--- config.mk ---
export PLATFORM = ihp-sg13g2
export DESIGN_NAME = io_request_sequencer
export DESIGN_NICKNAME = d
export VERILOG_FILES = /design/src/rtl/io_seq_pkg.sv /design/src/rtl/io_seq_resp_fifo.sv /design/src/rtl/io_request_sequencer.sv
export SDC_FILE = /design/constraint.sdc
export NUM_CORES = 1
export LEC_CHECK = 0
export BUFFER_PORTS_ARGS = -buffer_cell sg13g2_buf_2
export CAP_MARGIN = 10
export CORE_MARGIN = 24
export CORE_UTILIZATION = 32
export CTS_BUF_LIST = sg13g2_buf_4 sg13g2_buf_8
export CTS_CLUSTER_DIAMETER = 50
export DETAILED_ROUTE_END_ITERATION = 6
export SLEW_MARGIN = 20
export SYNTH_ARGS = -nofsm -noshare
export SYNTH_HDL_FRONTEND = slang
export SYNTH_SLANG_ARGS = --single-unit
--- constraint.sdc ---
create_clock -name main_clk -period 1.9 [get_ports main_clk]
set_input_delay 0.095 -clock main_clk [delete_from_list [all_inputs] [get_ports main_clk]]
set_output_delay 0.095 -clock main_clk [all_outputs]
set_load 0.01 [all_outputs]
--- src/rtl/io_seq_pkg.sv ---
// ---------------------------------------------------------------------------
// io_seq_pkg
// Shared definitions for the IO request sequencer slice.
//   - default read latency / response depth
//   - bit positions inside control_io ({write, byte})
//   - device-select field values carried in address bits [25:23]
//   - io_req_t: one CPU IO request as a packed bundle
//   - ctrlOf(): builds the 2-bit control word from a request
// No ports (package only).
// ---------------------------------------------------------------------------
package io_seq_pkg;

    localparam int READ_LATENCY_DEF = 2;
    localparam int RESP_DEPTH_DEF   = 4;

    localparam int CTRL_WRITE_BIT = 1;
    localparam int CTRL_BYTE_BIT  = 0;

    localparam int IO_SPACE_BIT = 31;
    localparam int DEV_SEL_HI   = 25;
    localparam int DEV_SEL_LO   = 23;

    typedef enum logic [2:0] {
        DEV_LED  = 3'd0,
        DEV_VRAM = 3'd1,
        DEV_SD   = 3'd2,
        DEV_PS2  = 3'd3
    } io_dev_e;

    // "byte" is a reserved word, so the byte-access flag is called isByte.
    typedef struct packed {
        logic        write;
        logic        isByte;
        logic [31:0] address;
        logic [15:0] data;
    } io_req_t;

    // Places the write/byte flags at their fixed control_io bit positions.
    function automatic logic [1:0] ctrlOf(input io_req_t r);
        logic [1:0] c;
        c                 = '0;
        c[CTRL_WRITE_BIT] = r.write;
        c[CTRL_BYTE_BIT]  = r.isByte;
        return c;
    endfunction

endpackage

--- src/rtl/io_seq_resp_fifo.sv ---
// ---------------------------------------------------------------------------
// io_seq_resp_fifo
// In-order synchronous FIFO holding read responses until the consumer
// takes them. The head is read straight out of the storage registers, so
// it is stable while nothing is popped and a push into an empty FIFO shows
// up on head_o one cycle later (no bypass).
// Ports:
//   clk_i       clock
//   rst_ni      asynchronous active-low reset (storage cleared to zero)
//   push_i      write pushData_i at the tail
//   pushData_i  entry to store
//   pop_i       drop the head entry
//   full_o      all DEPTH entries occupied
//   empty_o     no entries
//   head_o      oldest entry
// DEPTH must be a power of two, at least 2.
// ---------------------------------------------------------------------------
module io_seq_resp_fifo #(
    parameter int DEPTH = 4,
    parameter int WIDTH = 16
) (
    input  logic             clk_i,
    input  logic             rst_ni,
    input  logic             push_i,
    input  logic [WIDTH-1:0] pushData_i,
    input  logic             pop_i,
    output logic             full_o,
    output logic             empty_o,
    output logic [WIDTH-1:0] head_o
);

    localparam int AW = $clog2(DEPTH);

    logic [WIDTH-1:0] mem_q [DEPTH];
    logic [AW-1:0]    wrPtr_q;
    logic [AW-1:0]    rdPtr_q;
    logic [AW:0]      count_q;
    logic             doPush;
    logic             doPop;

    assign full_o  = (count_q == (AW+1)'(DEPTH));
    assign empty_o = (count_q == '0);
    assign head_o  = mem_q[rdPtr_q];

    // Upstream credit accounting keeps pushes away from a full FIFO and
    // pops away from an empty one; the guards just make the storage safe
    // regardless.
    assign doPush = push_i && !full_o;
    assign doPop  = pop_i && !empty_o;

    // Storage, pointers and occupancy. Pointers wrap naturally because
    // DEPTH is a power of two.
    always_ff @(posedge clk_i or negedge rst_ni) begin
        if (!rst_ni) begin
            for (int i = 0; i < DEPTH; i++) begin
                mem_q[i] <= '0;
            end
            wrPtr_q <= '0;
            rdPtr_q <= '0;
            count_q <= '0;
        end else begin
            if (doPush) begin
                mem_q[wrPtr_q] <= pushData_i;
                wrPtr_q        <= wrPtr_q + AW'(1);
            end
            if (doPop) begin
                rdPtr_q <= rdPtr_q + AW'(1);
            end
            case ({doPush, doPop})
                2'b10:   count_q <= count_q + (AW+1)'(1);
                2'b01:   count_q <= count_q - (AW+1)'(1);
                default: count_q <= count_q;
            endcase
        end
    end

    pushWhenFull: assert property (@(posedge clk_i) disable iff (!rst_ni)
        !(push_i && full_o));

endmodule

--- src/rtl/io_request_sequencer.sv ---
// ---------------------------------------------------------------------------
// io_request_sequencer
// Upstream stage of the memory-mapped IO block. Accepts CPU IO requests on
// a valid/ready handshake, drives the IO bus combinationally in the accept
// cycle, follows the fixed read latency of data_out_io and returns read
// data in order through a response FIFO. Reads are only accepted while a
// FIFO slot is reserved for them (credit scheme), so the FIFO cannot
// overflow.
// Ports:
//   main_clk, main_rst_n        clock, asynchronous active-low reset
//   req_valid/req_ready         request handshake
//   req_write, req_byte         access type
//   req_address, req_data       byte address (bit 31 = IO space), write data
//   resp_valid/resp_ready       response handshake
//   resp_data                   read data, in issue order
//   address_io, data_in_io      IO bus, driven only in an accept cycle
//   control_io                  {write, byte}, zero when idle
//   data_out_io                 IO read data, valid READ_LATENCY after issue
// Build option:
//   IO_SEQ_WRITE_ACK_EN  writes consume a credit and return a 16'h0000
//                        completion response through the FIFO.
// ---------------------------------------------------------------------------
module io_request_sequencer
    import io_seq_pkg::*;
#(
    parameter int READ_LATENCY = READ_LATENCY_DEF,
    parameter int RESP_DEPTH   = RESP_DEPTH_DEF
) (
    input  logic        main_clk,
    input  logic        main_rst_n,
    input  logic        req_valid,
    output logic        req_ready,
    input  logic        req_write,
    input  logic        req_byte,
    input  logic [31:0] req_address,
    input  logic [15:0] req_data,
    output logic        resp_valid,
    input  logic        resp_ready,
    output logic [15:0] resp_data,
    output logic [31:0] address_io,
    output logic [15:0] data_in_io,
    output logic [1:0]  control_io,
    input  logic [15:0] data_out_io
);

    localparam int CW = $clog2(RESP_DEPTH + 1);

    io_req_t                 req;
    logic                    released_q;
    logic [CW-1:0]           credits_q;
    logic [CW-1:0]           credits_d;
    logic [READ_LATENCY-1:0] pipeValid_q;
    logic [READ_LATENCY-1:0] pipeValid_d;
    logic                    needsCredit;
    logic                    accept;
    logic                    tracked;
    logic                    push;
    logic                    pop;
    logic [15:0]             pushData;
    logic                    fifoFull;
    logic                    fifoEmpty;

    // Bundle the request pins so the bus drive uses the shared helpers.
    always_comb begin
        req         = '0;
        req.write   = req_write;
        req.isByte  = req_byte;
        req.address = req_address;
        req.data    = req_data;
    end

`ifdef IO_SEQ_WRITE_ACK_EN
    assign needsCredit = 1'b1;
`else
    assign needsCredit = !req_write;
`endif

    // A request that needs a response slot may only go when one is free.
    // released_q holds ready low until the first edge after reset release.
    assign req_ready = released_q && (!needsCredit || (credits_q != '0));
    assign accept    = req_valid && req_ready;
    assign tracked   = accept && needsCredit;

    // IO bus is driven only in the accept cycle; otherwise everything is
    // zero, which keeps address bit 31 clear so no IO access happens.
    always_comb begin
        address_io = '0;
        data_in_io = '0;
        control_io = '0;
        if (accept) begin
            address_io = req.address;
            data_in_io = req.data;
            control_io = ctrlOf(req);
        end
    end

    // Latency tracker: a token enters at issue and reaches the tail exactly
    // when data_out_io carries the answer for that request.
    always_comb begin
        pipeValid_d    = '0;
        pipeValid_d[0] = tracked;
        for (int i = 1; i < READ_LATENCY; i++) begin
            pipeValid_d[i] = pipeValid_q[i-1];
        end
    end

    assign push = pipeValid_q[READ_LATENCY-1];
    assign pop  = resp_valid && resp_ready;

`ifdef IO_SEQ_WRITE_ACK_EN
    logic [READ_LATENCY-1:0] pipeWrite_q;
    logic [READ_LATENCY-1:0] pipeWrite_d;

    // Parallel flag pipe marking which tokens are write completions, so
    // they push zero instead of whatever the IO block presents.
    always_comb begin
        pipeWrite_d    = '0;
        pipeWrite_d[0] = accept && req_write;
        for (int i = 1; i < READ_LATENCY; i++) begin
            pipeWrite_d[i] = pipeWrite_q[i-1];
        end
    end

    always_ff @(posedge main_clk or negedge main_rst_n) begin
        if (!main_rst_n) begin
            pipeWrite_q <= '0;
        end else begin
            pipeWrite_q <= pipeWrite_d;
        end
    end

    assign pushData = pipeWrite_q[READ_LATENCY-1] ? 16'h0000 : data_out_io;
`else
    assign pushData = data_out_io;
`endif

    // Credits count free-and-unreserved FIFO slots: one is taken at issue
    // and returned when the consumer pops; both at once cancel out.
    always_comb begin
        credits_d = credits_q;
        case ({tracked, pop})
            2'b10:   credits_d = credits_q - CW'(1);
            2'b01:   credits_d = credits_q + CW'(1);
            default: credits_d = credits_q;
        endcase
    end

    // State registers. Reset drops every in-flight token so nothing issued
    // before reset can ever produce a response afterwards.
    always_ff @(posedge main_clk or negedge main_rst_n) begin
        if (!main_rst_n) begin
            released_q  <= 1'b0;
            credits_q   <= CW'(RESP_DEPTH);
            pipeValid_q <= '0;
        end else begin
            released_q  <= 1'b1;
            credits_q   <= credits_d;
            pipeValid_q <= pipeValid_d;
        end
    end

    io_seq_resp_fifo #(
        .DEPTH (RESP_DEPTH),
        .WIDTH (16)
    ) u_respFifo (
        .clk_i      (main_clk),
        .rst_ni     (main_rst_n),
        .push_i     (push),
        .pushData_i (pushData),
        .pop_i      (pop),
        .full_o     (fifoFull),
        .empty_o    (fifoEmpty),
        .head_o     (resp_data)
    );

    assign resp_valid = !fifoEmpty;

    creditRange: assert property (@(posedge main_clk) disable iff (!main_rst_n)
        credits_q <= CW'(RESP_DEPTH));

    noPushWhenFull: assert property (@(posedge main_clk) disable iff (!main_rst_n)
        !(push && fifoFull));

endmodule
==> impl_results.md, run 1 <==
- Status: complete, but fails checks
- Violated checks: fanout limit
- Die area: 37700 um2
- Pins Over Slew Limit: 0
- CTS root buffer: buf_8
- Final HPWL DP: 12200 um
- Final hold violation count: 0
- Ys Warns: 1
- Pins over their fanout limit: 1
- Fmax: 632 MHz
- Setup Buffers After CTS: 0
- Netlist cell types: 29
- Crit-path cells: nand2b_1 -> nor3_1 -> nor3_1 -> buf_1 -> buf_1 -> and2_1 -> buf_2
- Net Sw Frac: 21.1%
- # setup viols final: 0
- Placement Cell Area: 8120 um2
- Starting Density: 32.6%
- Arrival time worst endpoint: 1.49 ns
- Main combinational cell family by area after synthesis: multiplexers
- Die Height: 194 um
- Post-DRT Antenna Nets: 0
- # rows: 38
- Max Clock Skew: 0.00353 ns
- Global routing usage on Metal4: 0%
- Average vias per placed instance: 5.81
- GR Util Metal3: 10.8%
- Global-route wire length before repair: 22000 um
- Worst hold path type: in2reg
- Synthesized flop and latch total: 77
- Crit-path leading delay family: simple AND/OR/NAND/NOR gates
- Critical path class: reg2out
- Filler cells: 1207
- Slew headroom: 84.1%
- GR peak layer: Metal3
- Post-synthesis xor/xnor area fraction: 1.06%
- Area share of and/or/nand/nor cells after synthesis: 11.6%
- RSZ-0062 raised after global routing: false
- Area grow syn2layout: 25.0%
- Antenna cells: 0
- Fin crit period: 1.58 ns
- RR Startpoint: u_respFifo.count_q[1]
- Global placer's final weighted congestion: 0.628
- Bufs on Longest Clock Path: 2
- Setup_tns: 0 ns
- Die width: 194 um
- Crit path from: credits_q[1]
- Mux cell area share after synthesis: 26.7%
- Ports: 138
- Via count: 2674
- DRC Markers: 0
- Int Pwr: 4.93 mW
- Grt total ovfl: 0
- Synth Instances: 288
- Tcrit/Tclk final: 83.3%
- PwrDens: 732 nW/um2
- Final Net Count: 529
- Slowest stage delay, CP: 0.26 ns
- Wire length per cell: 32.6 um
- Mapped cell area: 6830 um2
- Crit end category: output pin
- Post-synthesis sequential area ratio: 55.2%
- Comb pwr share: 26.6%
- CP bufs+invs: 3
- Vias in the first global route: 3041
- Critical Path Source Type: flip-flop
- Skew-Pair Late Insertion Delay: 0.23 ns
- 1st-pass router iterations: 4
- Hold WS: 0.0849 ns
- Number of buffers created by CTS: 17
- Worst path required time: 1.80 ns
- Actual slew at the worst max-slew pin: 0.400 ns
- H-tree depth: 4
- Largest net degree at the start of global routing: 17
- Sequential Power Share: 56.5%
- Clk sink count: 77
- Clock power frac: 16.9%
- Cell leakage power: 847 nW
- Initial antenna violation count: 0
- Total track usage: 5.41%
- Final wirelength: 15000 um
- Reg clk slew, reported paths: 0.03 ns
- Critical path's slowest cell: nor3_1
- CTS tree: built
- Share of layout cells above drive strength 1: 35.0%
- Worst hold start: data_out_io[0]
- Grt Metal2 use: 10.7%
- IO Port Bufs: 137
- Crit-path max FO: 8
- 1st-iter DRT viols: 99
- Max cap viols: 0
- Hold-fix buffers, CTS: 0
- Sw Pwr: 1.32 mW
- Compound-cell area share of the yosys netlist: 1.88%
- TAP cells: 0
- Worst VDD drop: 7.28 mV
- Post-CTS sizing: 0
- Mapped Nets: 358
- Design area: 8540 um2
- Core ar.: 21000 um2
- Syn avg cell area: 23.7 um2
==> flip-flops by register name, summed over array words and instances (netlist names) <==
register and count:
u_respFifo.count_q 3, u_respFifo.mem_q 64, released_q 1, u_respFifo.wrPtr_q 2, credits_q 3, pipeValid_q 2, u_respFifo.rdPtr_q 2
==> placed cells by master, fill, tap and decap left out, types with 3 or more instances in the layout <==
master    synthesis  layout
o21ai_1           3       3
mux2_1           67      67
xnor2_1           3       3
dfrbpq_1         77      77
nand2b_1          4       4
nor2_1            7       7
nand2_1           5       5
mux4_1           16      16
nand3b_1          4       4
a21oi_1           6       6
inv_1             6       9
buf_8             3      17
buf_2             4     140
and2_1           50      50
buf_1             9      29
nor3_1            4       4
==> final cells by class <==
class	instances	area [um2]	share of cell area [%]
sequential	77	3770	44.2
multi-input combinational	186	2820	33.0
timing repair buffer	170	1500	17.5
clock buffer	17	401	4.69
inverter	6	32.7	0.382
clock inverter	3	16.3	0.191
tie	1	7.26	0.0850
==> power groups by stage <==
| stage | combinational [mW] | clock, mW | sequential [mW] |
|---|---|---|---|
| global placement | 1.67 | 0 | 3.55 |
| floorplan | 1.19 | 0 | 3.40 |
| global route | 1.81 | 1.13 | 3.60 |
| finish | 1.66 | 1.06 | 3.53 |
| detailed placement | 1.70 | 0 | 3.56 |
| CTS | 1.70 | 1.07 | 3.54 |
==> through the flow <==
stage	std cells	power, mW	util [%]	setup WS, ns
6_report	460	6.25	40.8	0.317
5_1_grt	460	6.54	40.8	0.145
4_1_cts	460	6.32	40.8	0.315
3_5_place_dp	440	5.25	38.8	0.536
3_3_place_gp	440	5.22	38.8	0.587
2_1_floorplan	288	4.59	-	0.803
==> metal layers <==
metal | vias up | wire length [um]
Metal1 | 1431 | -
Metal3 | 36 | 8440
Metal4 | 0 | 83
Metal5 | - | 0
Metal2 | 1207 | 6470
==> cell usage after synthesis, drive strengths merged <==
master  count  area [um2]
dfrbpq     77        3770
mux2       67        1220
and2       50         454
buf        18         201
mux4       16         610
nor2        8        61.7
a21oi       6        54.4
inv         6        32.7
nand2       6        47.2
nor3        5        52.6
nand2b      4        36.3
nand3b      4        50.8
o21ai       3        27.2
xnor2       3        43.5
a21o        2        25.4
a22oi       2        21.7
and4        2        29.0
nand3       2        18.1
nor2b       2        18.1
xor2        2        29.0
nand4       1        10.9
or3         1        12.7
tiehi       1        7.26
==> cell families (layout without fill, tap and decap cells) <==
| family | after synthesis | count (layout) |
|---|---|---|
| buffers and inverters | 24 | 196 |
| multiplexers | 83 | 83 |
| flip-flops | 77 | 77 |
| XOR/XNOR | 5 | 5 |
| AO/OA/AOI/OAI | 13 | 13 |
| other | 1 | 1 |
| AND/OR/NAND/NOR | 85 | 85 |
==> final timing paths <==
kind / end / slack (ns) / cells after the start
worst max-delay path: data_in_io[5] / 0.32 / 7
worst min-delay path: u_respFifo.mem_q[0] / 0.08 / 2
worst max register to register: u_respFifo.mem_q[18] / 0.54 / 5
worst min register to register: pipeValid_q[1] / 0.19 / 0
max in group asynchronous: u_respFifo.count_q[2] / 1.24 / 3
min in group asynchronous: u_respFifo.mem_q[13] / 0.12 / 1
(Power assumes the default switching activity.)
==> run 2: changes to the inputs <==
--- a/config.mk
+++ b/config.mk
@@ -5,6 +5,7 @@
 export SDC_FILE = /design/constraint.sdc
 export NUM_CORES = 1
 export LEC_CHECK = 0
+export ABC_AREA = 1
 export BUFFER_PORTS_ARGS = -buffer_cell sg13g2_buf_2
 export CAP_MARGIN = 10
 export CORE_MARGIN = 24
==> constraint.sdc (replaced) <==
create_clock -name main_clk -period 1.51 [get_ports main_clk]
set_input_delay 0.0755 -clock main_clk [delete_from_list [all_inputs] [get_ports main_clk]]
set_output_delay 0.0755 -clock main_clk [all_outputs]
set_load 0.01 [all_outputs]
==> impl_results.md, run 2 <==
- Status: complete, but fails checks
- Violated checks: fanout limit
- Most frequent cells in the layout: 140 x buf_2, 109 x nand2_1, 77 x dfrbpq_1
- Number of buffers created by CTS: 17 (unchanged)
- Max cap viols: 0 (unchanged)
- Mapped Nets: 515 (+44%)
- 1st-pass router iterations: 4 (unchanged)
- Sw Pwr: 2.15 mW (+63%)
- Worst hold path type: in2async
- Ys Warns: 1 (unchanged)
- Core ar.: 21300 um2 (+1.6%)
- Largest net degree at the start of global routing: 17 (unchanged)
- Sequential Power Share: 55.3% (-1.2 points)
- Hold WS: 0.0472 ns (-0.0376 ns)
- Metal2 wire length: 7850 um (+21%)
- Global placer's final weighted congestion: 0.669 (+6.5%)
- Comb pwr share: 27.9% (+1.3 points)
- Critical path class: reg2out
- Cell accounting for the most synthesized area: dfrbpq_1
- Tcrit/Tclk final: 88.7%
- Via count: 3534 (+32%)
- Global-route wire length before repair: 25300 um (+15%)
- Int Pwr: 5.85 mW (+19%)
- Slowest stage delay, CP: 0.20 ns (-0.06 ns)
- Mapped cell area: 7050 um2 (+3.2%)
- Critical path's slowest cell: dfrbpq_1
- DRC Markers: 0 (unchanged)
- Share of layout cells above drive strength 1: 26.7% (-8.3 points)
- Reg2Reg Setup Slack: 0.30 ns (-0.24 ns)
- CP bufs+invs: 4 (+1)
- Cell leakage power: 836 nW (-1.3%)
- Post-DRT Antenna Nets: 0 (unchanged)
- Starting Density: 33.1% (+0.49 points)
- Routed wl Metal4: 263 um (+220%)
- Antenna cells: 0 (unchanged)
- Syn avg cell area: 15.8 um2 (-33%)
- Reg clk slew, reported paths: 0.03 ns (about the same)
- Actual slew at the worst max-slew pin: 0.237 ns (-0.163 ns)
- Top-count cell post-synth: nand2_1
- Top cells by count, synth: 109 x nand2_1, 77 x dfrbpq_1, 68 x o21ai_1
- Area grow syn2layout: 24.1%
- IO Port Bufs: 137 (unchanged)
- Worst VDD drop: 7.15 mV (-1.7%)
- Final HPWL DP: 13800 um (+13%)
- Die Height: 196 um (+1.2%)
- TAP cells: 0 (unchanged)
- Setup_tns: 0 ns (unchanged)
- Post-synthesis sequential area ratio: 53.5% (-1.7 points)
- Synth Flop Type: dfrbpq_1
- Crit-path cells: nor2_2 -> nand2_1 -> nand3_1 -> buf_4 -> buf_1 -> buf_1 -> nor2b_1 -> buf_2
- Slew headroom: 90.6% (+6.5 points)
- Fin crit period: 1.34 ns
- Post-CTS sizing: 0 (unchanged)
- Ports: 138 (unchanged)
- Clock power frac: 16.9% (about the same)
- H-tree depth: 4 (unchanged)
- # rows: 38 (unchanged)
- Vias in the first global route: 3723 (+22%)
- Wire length per cell: 26.5 um (-19%)
- 1st-iter DRT viols: 165 (+67%)
- PwrDens: 915 nW/um2 (+25%)
- RSZ-0062 raised after global routing: false
- Worst path required time: 1.43 ns (-0.37 ns)
- Grt total ovfl: 0 (unchanged)
- Max Clock Skew: 0.00409 ns (+0.000559 ns)
- Final hold violation count: 0 (unchanged)
- Synth Instances: 445 (+55%)
- Total track usage: 5.81% (+0.40 points)
- Crit end category: output pin
- Post-synth top area share: 53.5% (-1.7 points)
- Skew-Pair Late Insertion Delay: 0.23 ns (about the same)
- Filler cells: 1341 (+11%)
- Die area: 38600 um2 (+2.4%)
- Crit-path max FO: 8 (unchanged)
- Clk sink count: 77 (unchanged)
- Fmax: 747 MHz
- Final wirelength: 16800 um (+12%)
- Crit-path leading delay family: buffers and inverters
- Net Sw Frac: 26.9% (+5.8 points)
- Bufs on Longest Clock Path: 2 (unchanged)
- Largest register FFs: 64 (unchanged)
- CTS tree: built
- Synthesized flop and latch total: 77 (unchanged)
- Average vias per placed instance: 5.57 (-4.1%)
- Top cells by area, synth: dfrbpq_1 54%, nand2_1 11%, o21ai_1 8.8%
- Arrival time worst endpoint: 1.26 ns (-0.23 ns)
- Reg with most FFs: u_respFifo.mem_q
- Pins over their fanout limit: 1 (unchanged)
- Netlist cell types: 23 (-21%)
- Initial antenna violation count: 0 (unchanged)
- Pins Over Slew Limit: 0 (unchanged)
- Most frequent CP cell: buf_1
- Die width: 196 um (+1.2%)
- Critical Path Source Type: flip-flop
- Metal3 WL: 8680 um (+2.8%)
- CTS root buffer: buf_8
- Regs by FF count: u_respFifo.mem_q: 64 flops, credits_q: 3 flops, u_respFifo.count_q: 3 flops
- Final Net Count: 703 (+33%)
- # setup viols final: 0 (unchanged)
- Most common cell after layout, fill and taps aside: buf_2
-- run 2: path summary, 6_finish.rpt --
path,from,depth (start not counted),to
max in group asynchronous,main_rst_n,3,u_respFifo.mem_q[6]
worst min register to register,pipeValid_q[0],0,pipeValid_q[1]
min in group main_clk,req_write,3,pipeValid_q[0]
worst max-delay path,credits_q[0],8,address_io[29]
worst max register to register,u_respFifo.count_q[0],9,u_respFifo.mem_q[59]
worst min-delay path,main_rst_n,1,u_respFifo.mem_q[28]
-- run 2: routing by layer --
layer   GRT usage, %  part of all wire (%)
Metal2          12.6                    47
Metal3          10.8                    52
Metal4             0                   1.6
Metal5             0                     0
-- run 2: area by class of cell --
type | instances | area [um2] | area share (%)
sequential | 77 | 3770 | 43.1
multi-input combinational | 308 | 2670 | 30.6
timing repair buffer | 201 | 1730 | 19.7
clock buffer | 17 | 401 | 4.58
inverter | 27 | 151 | 1.72
clock inverter | 3 | 16.3 | 0.187
tie | 1 | 7.26 | 0.0830
-- run 2: cells by family (layout without fill, tap and decap cells) --
family,count (synthesis),in the layout,share of synthesized area (%)
xor gates and xnor gates,7,7,1.44
AOI/OAI and AO/OA,116,116,15.3
other,1,1,0.103
DFF,77,77,53.5
and+or+nand+nor,185,185,21.1
buffers and inverters,59,248,8.45
-- run 2: power groups by stage --
stage	sequential, mW	clock [mW]	combinational (mW)
6_report	4.43	1.35	2.23
5_1_grt	4.49	1.46	2.54
4_1_cts	4.43	1.37	2.27
3_5_place_dp	4.45	0	2.26
3_3_place_gp	4.43	0	2.19
2_1_floorplan	4.34	0	1.43
-- run 2: timing repair --
item | in CTS | in global routing
setup buffers | 0 | 2
hold buffers | 0 | 0
endpoints found under the setup margin | 0 | 9
-- run 2: stage by stage --
stage / worst slack, ns / util (%) / cells / total power [mW] / area, um2
floorplan: 0.633 / - / 445 / 5.77 / 7050
global placement: 0.370 / 39.0 / 612 / 6.62 / 8310
detailed placement: 0.345 / 39.0 / 612 / 6.70 / 8310
CTS: 0.111 / 41.0 / 632 / 8.08 / 8730
global route: 0.00740 / 41.1 / 634 / 8.49 / 8750
finish: 0.171 / 41.1 / 634 / 8.01 / 8750
==> run 3: changes to the inputs <==
--- a/config.mk
+++ b/config.mk
@@ -6,14 +6,16 @@
 export NUM_CORES = 1
 export LEC_CHECK = 0
 export ABC_AREA = 1
-export BUFFER_PORTS_ARGS = -buffer_cell sg13g2_buf_2
 export CAP_MARGIN = 10
 export CORE_MARGIN = 24
 export CORE_UTILIZATION = 32
 export CTS_BUF_LIST = sg13g2_buf_4 sg13g2_buf_8
 export CTS_CLUSTER_DIAMETER = 50
 export DETAILED_ROUTE_END_ITERATION = 6
+export DONT_BUFFER_PORTS = 1
+export RECOVER_POWER = 50
 export SLEW_MARGIN = 20
 export SYNTH_ARGS = -nofsm -noshare
 export SYNTH_HDL_FRONTEND = slang
 export SYNTH_SLANG_ARGS = --single-unit
+export TNS_END_PERCENT = 30
==> impl_results.md, run 3 (synthesis gave the netlist of run 2 again) <==
- Status: complete, but fails checks
- Violated checks: hold timing, fanout limit
- RSZ-0062 raised after global routing: false
- # rows: 38 (unchanged)
- Area grow syn2layout: 12.7%
- Wire length per cell: 29.8 um (+13%)
- Place WS: 0.259 ns (-0.0852 ns)
- # setup viols final: 0 (unchanged)
- Most common cell after layout, fill and taps aside: nand2_1
- Crit-path cells: nor2_2 -> nand2_1 -> nand3_1 -> buf_8 -> buf_8 -> buf_8 -> buf_2 -> nor2b_1 -> buf_2
- Pins over their fanout limit: 1 (unchanged)
- Slew headroom: 85.0% (-5.6 points)
- Bufs on Longest Clock Path: 2 (unchanged)
- Antenna cells: 0 (unchanged)
- Most frequent CP cell: buf_8
- Critical path's slowest cell: dfrbpq_1
- Largest net degree at the start of global routing: 52 (+35)
- Worst hold path type: in2async
- GR peak layer: Metal2
- Worst path required time: 1.43 ns (about the same)
- Ports: 138 (unchanged)
- Hold WS: -0.0340 ns (-0.0812 ns)
- Average vias per placed instance: 6.04 (+8.4%)
- Setup_tns: 0 ns (unchanged)
- Register area: 3770 um2 (about the same)
- CP bufs+invs: 5 (+1)
- Grt Metal2 use: 12.0% (-0.55 points)
- Starting Density: 33.1% (unchanged)
- Max cap viols: 0 (unchanged)
- Comb pwr share: 24.6% (-3.3 points)
- Cell leakage power: 884 nW (+5.7%)
- Number of buffers created by CTS: 17 (unchanged)
- Regs by FF count: u_respFifo.mem_q: 64 flops, credits_q: 3 flops, u_respFifo.count_q: 3 flops
- Fin crit period: 1.38 ns (+0.0423 ns)
- 1st-pass router iterations: 4 (unchanged)
- Vias in the first global route: 3289 (-12%)
- PwrDens: 968 nW/um2 (+5.8%)
- Slowest stage delay, CP: 0.20 ns (about the same)
- Initial antenna violation count: 0 (unchanged)
- H-tree depth: 4 (unchanged)
- Crit-path leading delay family: buffers and inverters
- Worst VDD drop: 8.77 mV (+23%)
- Reg clk slew, reported paths: 0.03 ns (about the same)
- Critical Path Source Type: flip-flop
- DRC Markers: 0 (unchanged)
- Via count: 3240 (-8.3%)
- Crit-path max FO: 8 (unchanged)
- Area of the multi-input gates: 2650 um2 (-0.68%)
- Net Sw Frac: 26.9% (-0.052 points)
- Filler cells: 1340 (-0.075%)
- Largest register FFs: 64 (unchanged)
- CTS root buffer: buf_8
- Most frequent cells in the layout: 112 x nand2_1, 76 x dfrbpq_1, 68 x o21ai_1
- Final wirelength: 16000 um (-4.9%)
- Final Worst Setup Slack: 0.128 ns (-0.0423 ns)
- Final hold violation count: 38 (+38)
- Grt total ovfl: 0 (unchanged)
- Final Net Count: 605 (-14%)
- Clk sink count: 77 (unchanged)
- Fmax: 724 MHz (-3.1%)
- Crit end category: output pin
- Final HPWL DP: 12300 um (-11%)
- Max Clock Skew: 0.00302 ns (-0.00107 ns)
- Sw Pwr: 2.06 mW (-4.2%)
- Global-route wire length before repair: 23200 um (-8.4%)
- Tcrit/Tclk final: 91.5% (+2.8 points)
- Clock power frac: 17.5% (+0.6 points)
- Reg with most FFs: u_respFifo.mem_q
- Share of layout cells above drive strength 1: 14.2% (-12 points)
- TAP cells: 0 (unchanged)
- 1st-iter DRT viols: 89 (-46%)
- Final Core Density: 37.3% (-3.8 points)
- GR Util Metal3: 9.72% (-1.1 points)
- Actual slew at the worst max-slew pin: 0.376 ns (+0.140 ns)
- Die width: 196 um (unchanged)
- Arrival time worst endpoint: 1.31 ns (+0.05 ns)
- Skew-Pair Late Insertion Delay: 0.22 ns (about the same)
- Core ar.: 21300 um2 (unchanged)
- Total track usage: 5.38% (-0.43 points)
- Die Height: 196 um (unchanged)
- Pins Over Slew Limit: 0 (unchanged)
- Int Pwr: 5.62 mW (-3.9%)
- Die area: 38600 um2 (unchanged)
- Critical path class: reg2out
- IO Port Bufs: 0 (-100%)
- Post-DRT Antenna Nets: 0 (unchanged)
- Global routing usage on Metal4: 0% (unchanged)
- CTS tree: built
- Global placer's final weighted congestion: 0.695 (+3.9%)
- Design Power: 7.69 mW (-4.0%)
- Sequential Power Share: 57.9% (+2.6 points)
run 3: power by group through the flow:
stage               clock network, mW  registers (mW)  logic, mW
finish                           1.34            4.45       1.89
global route                     1.44            4.53       2.17
CTS                              1.37            4.46       1.92
detailed placement                  0            4.47       1.90
global placement                    0            4.45       1.84
floorplan                           0            4.34       1.43
run 3: area by class of cell:
class,instances,area share [%]
Tie cell,1,0.0914
Sequential cell,77,47.5
Clock buffer,17,5.05
Inverter,27,1.87
Clock inverter,3,0.206
Timing Repair Buffer,103,11.8
Multi-Input combinational cell,308,33.4
run 3: timing repair:
| item | in CTS | in global routing |
|---|---|---|
| setup buffers | 0 | 4 |
| hold buffers | 1 | 4 |
| hold endpoints to repair | 27 | 6 |
| endpoints found under the setup margin | 0 | 12 |
| gates resized for setup | 0 | 1 |
run 3: through the flow:
stage	instance area (um2)	cells
after floorplan	7050	445
after global placement	7410	503
after detailed placement	7410	503
after CTS	7840	524
after global routing	7940	536
final	7940	536
run 3: final timing paths:
path | startpoint | to | slack (ns) | cells past startpoint
max | credits_q[1] | data_in_io[8] | 0.13 | 9
min | main_rst_n | u_respFifo.mem_q[11] | -0.03 | 0
max reg2reg | u_respFifo.count_q[0] | u_respFifo.mem_q[49] | 0.16 | 9
min reg2reg | pipeValid_q[0] | pipeValid_q[1] | 0.19 | 0
max in group asynchronous | main_rst_n | u_respFifo.mem_q[1] | 0.39 | 4
min in group main_clk | req_write | pipeValid_q[0] | 0.02 | 2
run 3: worst register-to-register path, stage delays in order (launching register included):
cell	delay, ns
dfrbpq_1	0.19
nor2_1	0.16
nand2_2	0.07
nand2_1	0.07
inv_1	0.10
nand3_1	0.08
buf_1	0.20
buf_1	0.21
nand2_1	0.08
o21ai_1	0.05
run 3: per-layer routing:
| metal | up-vias | routed length [um] |
|---|---|---|
| Metal1 | 1682 | - |
| Metal5 | - | 0 |
| Metal2 | 1505 | 7330 |
| Metal4 | 0 | 298 |
| Metal3 | 53 | 8340 |
